### src/rtl/seq_mult_pkg.sv
// Shared types and helpers for the iterative shift-add multiplier.
package seq_mult_pkg;

    typedef logic [1:0] state_t;

    localparam state_t StIdle = 2'd0;
    localparam state_t StCalc = 2'd1;
    localparam state_t StFix  = 2'd2;

    // Bits needed to hold 0..n-1; never less than one bit.
    function automatic int unsigned clog2(input int unsigned n);
        int unsigned r;
        r = 0;
        for (int unsigned v = n - 1; v > 0; v = v >> 1) begin
            r++;
        end
        return (r == 0) ? 1 : r;
    endfunction

endpackage

### src/rtl/seq_mult_if.sv
// Operand/result handshake bundle between the arithmetic unit and the multiplier.
interface seq_mult_if #(
    parameter int unsigned WIDTH = 32
);
    logic                 start;
    logic                 signed_mode;
    logic [WIDTH-1:0]     a;
    logic [WIDTH-1:0]     b;
    logic                 busy;
    logic                 done;
    logic [2*WIDTH-1:0]   product;

    modport master (
        output start, signed_mode, a, b,
        input  busy, done, product
    );

    modport slave (
        input  start, signed_mode, a, b,
        output busy, done, product
    );
endinterface

### src/rtl/seq_mult_ctrl.sv
// Sequencer for the multiplier: IDLE/CALC/FIX walk, step counter and busy/done.
module seq_mult_ctrl
    import seq_mult_pkg::*;
#(
    parameter int unsigned WIDTH     = 32,
    parameter bit          EARLY_OUT = 1'b1
) (
    input  logic clk,
    input  logic rst,
    input  logic start,
    input  logic mplier_next_zero,
    output logic load,
    output logic step,
    output logic fix,
    output logic busy,
    output logic done
);

    localparam int unsigned CntW = clog2(WIDTH);

    state_t            state_q, state_d;
    logic [CntW-1:0]   count_q, count_d;
    logic              done_q;
    logic              last_step;

    assign load = (state_q == StIdle) && start;
    assign step = (state_q == StCalc);
    assign fix  = (state_q == StFix);
    assign busy = (state_q != StIdle);
    assign done = done_q;

    // Early-out looks at the multiplier after this step's shift.
    assign last_step = (count_q == CntW'(WIDTH - 1)) || (EARLY_OUT && mplier_next_zero);

    always_comb begin
        state_d = state_q;
        count_d = count_q;
        case (state_q)
            StIdle: begin
                if (start) begin
                    state_d = StCalc;
                    count_d = '0;
                end
            end
            StCalc: begin
                count_d = count_q + CntW'(1);
                if (last_step) begin
                    state_d = StFix;
                end
            end
            StFix:   state_d = StIdle;
            default: state_d = StIdle;
        endcase
    end

    always_ff @(posedge clk or posedge rst) begin
        if (rst) begin
            state_q <= StIdle;
            count_q <= '0;
            done_q  <= 1'b0;
        end else begin
            state_q <= state_d;
            count_q <= count_d;
            done_q  <= fix;
        end
    end

endmodule

### src/rtl/seq_mult.sv
// Iterative shift-add multiplier with optional signed mode and early-out.
module seq_mult
    import seq_mult_pkg::*;
#(
    parameter int unsigned WIDTH     = 32,
    parameter bit          EARLY_OUT = 1'b1
) (
    input logic       clk,
    input logic       rst,
    seq_mult_if.slave bus
);

    localparam int unsigned PW = 2 * WIDTH;

    logic [PW-1:0]    mcand_q;
    logic [WIDTH-1:0] mplier_q;
    logic [PW-1:0]    acc_q;
    logic             neg_q;
    logic [PW-1:0]    product_q;

    logic [WIDTH-1:0] abs_a, abs_b;
    logic             neg_in;
    logic             load, step, fix;
    logic             busy, done;
    logic             mplier_next_zero;

    // |-2^(WIDTH-1)| wraps to itself, which is the correct unsigned magnitude.
    assign abs_a  = (bus.signed_mode && bus.a[WIDTH-1]) ? -bus.a : bus.a;
    assign abs_b  = (bus.signed_mode && bus.b[WIDTH-1]) ? -bus.b : bus.b;
    assign neg_in = bus.signed_mode && (bus.a[WIDTH-1] ^ bus.b[WIDTH-1]);

    assign mplier_next_zero = (mplier_q[WIDTH-1:1] == '0);

    seq_mult_ctrl #(
        .WIDTH     (WIDTH),
        .EARLY_OUT (EARLY_OUT)
    ) u_ctrl (
        .clk              (clk),
        .rst              (rst),
        .start            (bus.start),
        .mplier_next_zero (mplier_next_zero),
        .load             (load),
        .step             (step),
        .fix              (fix),
        .busy             (busy),
        .done             (done)
    );

    always_ff @(posedge clk or posedge rst) begin
        if (rst) begin
            mcand_q   <= '0;
            mplier_q  <= '0;
            acc_q     <= '0;
            neg_q     <= 1'b0;
            product_q <= '0;
        end else begin
            if (load) begin
                mcand_q  <= {{WIDTH{1'b0}}, abs_a};
                mplier_q <= abs_b;
                neg_q    <= neg_in;
                acc_q    <= '0;
            end else if (step) begin
                if (mplier_q[0]) begin
                    acc_q <= acc_q + mcand_q;
                end
                mcand_q  <= {mcand_q[PW-2:0], 1'b0};
                mplier_q <= {1'b0, mplier_q[WIDTH-1:1]};
            end
            if (fix) begin
                product_q <= neg_q ? -acc_q : acc_q;
            end
        end
    end

    assign bus.busy    = busy;
    assign bus.done    = done;
    assign bus.product = product_q;

endmodule
### src/flat_wrapper.sv
// flat-port wrapper written by rule: the top's interface ports become plain ports
module seq_mult_flat import seq_mult_pkg::*;
#(
    parameter int unsigned WIDTH     = 32,
    parameter bit          EARLY_OUT = 1'b1
)
  (clk, rst, bus_start, bus_signed_mode, bus_a, bus_b, bus_busy, bus_done, bus_product);
  seq_mult_if #(.WIDTH(WIDTH)) bus_i ();
  input logic clk;
  input logic rst;
  input wire logic [$bits(bus_i.start)-1:0] bus_start;
  input wire logic [$bits(bus_i.signed_mode)-1:0] bus_signed_mode;
  input wire logic [$bits(bus_i.a)-1:0] bus_a;
  input wire logic [$bits(bus_i.b)-1:0] bus_b;
  output wire logic [$bits(bus_i.busy)-1:0] bus_busy;
  output wire logic [$bits(bus_i.done)-1:0] bus_done;
  output wire logic [$bits(bus_i.product)-1:0] bus_product;
  assign bus_i.start = bus_start;
  assign bus_i.signed_mode = bus_signed_mode;
  assign bus_i.a = bus_a;
  assign bus_i.b = bus_b;
  assign bus_busy = bus_i.busy;
  assign bus_done = bus_i.done;
  assign bus_product = bus_i.product;
  seq_mult #(.WIDTH(WIDTH), .EARLY_OUT(EARLY_OUT)) u_core (.clk(clk), .rst(rst), .bus(bus_i));
endmodule
### config.mk
export PLATFORM = ihp-sg13g2
export DESIGN_NAME = seq_mult_flat
export DESIGN_NICKNAME = d
export VERILOG_FILES = /design/src/rtl/seq_mult_pkg.sv /design/src/rtl/seq_mult_if.sv /design/src/rtl/seq_mult_ctrl.sv /design/src/rtl/seq_mult.sv /design/src/flat_wrapper.sv
export SDC_FILE = /design/constraint.sdc
export NUM_CORES = 1
export LEC_CHECK = 0
export BUFFER_PORTS_ARGS = -buffer_cell sg13g2_buf_2
export CORE_MARGIN = 22
export CORE_UTILIZATION = 48
export CTS_BUF_LIST = sg13g2_buf_16
export DETAILED_ROUTE_END_ITERATION = 16
export HOLD_SLACK_MARGIN = 0.06
export MAX_ROUTING_LAYER = Metal4
export PLACE_DENSITY = 0.65
export SYNTH_ARGS = -nofsm -noshare
export SYNTH_HDL_FRONTEND = slang
export SYNTH_SLANG_ARGS = --single-unit
### constraint.sdc
create_clock -name clk -period 7.3 [get_ports clk]
set_input_delay 0.73 -clock clk [delete_from_list [all_inputs] [get_ports clk]]
set_output_delay 0.73 -clock clk [all_outputs]
set_load 0.02 [all_outputs]
==> summary.md <==
| Metric | Value |
|---|---|
| FF/Latch Area | 0.0114 mm^2 |
| Synth top area share | 38.5% |
| R2R Setup Slk | 3.79 ns |
| Ys flop type | dfrbpq_1 |
| Max cap viols | 0 |
| Mapped Avg Cell Area | 13.8 um^2 |
| Htree depth | 3 |
| Compound-Gate Fraction of Synth Area | 17.5% |
| Netlist cell types | 38 |
| Fmax | 285 MHz |
| Final Setup Violations | 0 |
| Largest area contributor in the netlist | dfrbpq_1 |
| Simple-gate portion of the synthesized area | 21.2% |
| CTS Buffer Depth | 3 |
| Die width | 293 um |
| Busiest grt layer | Metal2 |
| DP Cell Count | 2203 |
| Design area | 0.0318 mm^2 |
| HPWL Detailed | 44600 um |
| Fill cells | 3556 |
| Final ANT Viol Nets | 0 |
| Crit path kind | flop to flop |
| Tot Pwr | 5.87 mW |
| Crit-path max cell delay | 0.37 ns |
| Arrival time at the worst endpoint | 3.65 ns |
| N_taps | 0 |
| Slew Limit Fails | 0 |
| Clock sinks | 233 |
| Fin nets | 2312 |
| Status | completed |
| Post-route setup slack | 3.79 ns |
| Yosys reg bits | 233 |
| Initial DRT Pass Iterations | 5 |
| Crit path max-delay cell type | o21ai_1 |
| Max_slew headroom | 79.6% |
| Startpoint Class | flop |
| Crit share post-route | 48.1% |
| CP max FO | 7 |
| Metal4 GRT Util | 0% |
| Utilization after layout | 52.2% |
| Syn. warnings | 1 |
| Fin. Hold Viols | 0 |
| Root buf cell | buf_16 |
| Post-CTS Resized | 0 |
| Core ar. | 0.0610 mm^2 |
| Layout Skew | 0.00556 ns |
| Fraction of layout cells with a size suffix above 1 | 8.46% |
| Leakage | 1980 nW |
| Worst slew pin tran | 0.513 ns |
| Pwr Density | 185 mW/mm^2 |
| TritonCTS Buffers | 39 |
| CP Data Required Time | 7.44 ns |
| Drt total wl | 56000 um |
| Worst-path clk slew | 0.02 ns |
| Row count | 65 |
| Max-fanout violation count | 0 |
| Clk Latency, worst-skew pair | 0.26 ns |
| Mux cell area share after synthesis | 2.82% |
| Syn nets | 2219 |
| Initial antenna violation count | 0 |
| Area of the multi-input gates | 0.0153 mm^2 |
| Largest net degree at the start of global routing | 9 |
| RSZ-0062 raised after global routing | false |
| DR iter-0 viols | 527 |
| Buf/Inv on CP | 1 |
| N_diodes | 0 |
| First-pass GRT wire length | 88800 um |
| Number of setup buffers added after CTS | 0 |
| Metal2 Use GR | 19.8% |
| Setup crit end kind | flop |
| Top cells by count, synth | o21ai_1, nand2_1, dfrbpq_1 |
| Drt drc | 0 |
| Peak VDD IR | 0.00453 V |
| Initial Util | 48.7% |
| Worst hold-check path type | flop to flop |
| Vias/cell | 6.19 |
| DR WL/cell | 24.9 um |
| Port bufs | 133 |
| Via Count | 13900 |
| CTS Hold Buffers Added | 0 |
| Vias in the first global route | 14200 |
| Synthesized instance count | 2151 |
| Crit path top cell by count | a221oi_1 |
| Grt ovf | 0 |
| Critical path, cell by cell | buf_1 -> a22oi_1 -> o21ai_1 -> nand4_1 -> a221oi_1 -> a22oi_1 -> o21ai_1 -> o21ai_1 -> a221oi_1 -> or2_1 -> a221oi_1 -> nor3_1 -> a221oi_1 -> or3_1 -> a21oi_1 -> mux2_1 |
| Most common cell in the netlist | o21ai_1 |
| Post-Syn Area | 0.0297 mm^2 |
| Largest cells by area after synthesis | dfrbpq_1, o21ai_1, nand2_1, xnor2_1, buf_1 |
| Die Ht | 293 um |
| Final hold slack | 0.277 ns |
| I/O pins | 134 |
| All-Layer GR Usage | 11.7% |
| CP top delay family | compound AO/OA/AOI/OAI gates |
| XOR/XNOR share of the synthesized area | 10.1% |
| Cell Area, Placed | 0.0299 mm^2 |
| GRT Metal3 Usage | 14.6% |
| Pre-CTS setup slack | 3.74 ns |
| Fin cells | 2246 |
| CTS tree | built |
| Sequential-to-total area share from yosys stat | 38.5% |
| Setup tns final | 0 ns |
| Main combinational cell family by area after synthesis | simple AND/OR/NAND/NOR gates |
| Area delta synth->final | 7.13% |
| Full die area | 0.0857 mm^2 |
| Min Tclk post-route | 3.51 ns |
| GPL Wtd Cong | 0.637 |
state kept, by name, summed over array words and instances (netlist names):
name / count
u_core.mplier_q: 32
u_core.acc_q: 64
u_core.u_ctrl.state_q: 2
u_core.u_ctrl.count_q: 5
u_core.bus.product: 64
u_core.neg_q: 1
u_core.u_ctrl.done: 1
u_core.mcand_q: 64
layout by cell type, fill, tap and decap left out, types with 3 or more instances in the layout:
cell type and count:
a22oi_1 28, nand2_1 297, buf_16 42, nor2_1 142, a21oi_1 74, nor2b_1 13, or4_1 6, inv_1 124
nand2b_1 16, nor3_1 47, xor2_1 82, nand3_1 55, a21o_1 34, nor4_2 5, and2_1 49, buf_1 176
or2_1 31, mux2_1 45, xnor2_1 124, nand3b_1 11, or3_1 23, o21ai_1 380, nand4_1 15, inv_2 3
buf_2 133, dfrbpq_1 233, a221oi_1 23, and4_1 3, nor4_1 23
final cells by class:
type	count	share of cell area [%]
Sequential cell	233	35.9
Inverter	126	2.17
Timing Repair Buffer	309	7.81
Multi-Input combinational cell	1535	48.1
Clock inverter	1	0.0171
Clock buffer	42	5.99
report_power, final:
part	switching (mW)	total, mW	internal (mW)
registers	0.296	2.65	2.35
logic	1.18	1.98	0.794
clock network	0.405	1.24	0.837
worst paths after layout:
check                                                        start                            endpoint  cells after the start
worst max-delay path                   u_core.acc_q[1]$_DFFE_PP0P_        u_core.acc_q[62]$_DFFE_PP0P_                     16
worst min-delay path            u_core.bus.product[53]$_DFFE_PP0P_  u_core.bus.product[53]$_DFFE_PP0P_                      2
worst max register to register         u_core.acc_q[1]$_DFFE_PP0P_        u_core.acc_q[62]$_DFFE_PP0P_                     16
worst min register to register  u_core.bus.product[53]$_DFFE_PP0P_  u_core.bus.product[53]$_DFFE_PP0P_                      2
max in group asynchronous                                      rst  u_core.bus.product[42]$_DFFE_PP0P_                      6
min in group asynchronous                                      rst  u_core.bus.product[18]$_DFFE_PP0P_                      2
logic make-up (layout without fill, tap and decap cells):
family | after synthesis | in the layout
and+or+nand+nor | 744 | 744
AOI/OAI and AO/OA | 539 | 539
buffers and inverters | 383 | 478
DFF | 233 | 233
xor gates and xnor gates | 206 | 206
muxes | 46 | 46
per-layer routing:
metal / vias up / routed length, um
Metal5: - / 0
Metal4: 0 / 1060
Metal3: 214 / 26300
Metal2: 6251 / 28600
Metal1: 7448 / -
tightest hold or removal path, delay by kind of cell, from the launching register on:
family	cells	cell delay, ns
and+or+nand+nor	1	0.03
AOI/OAI and AO/OA	1	0.04
DFF	1	0.17
Note: power is estimated with default switching activity, not from simulation.
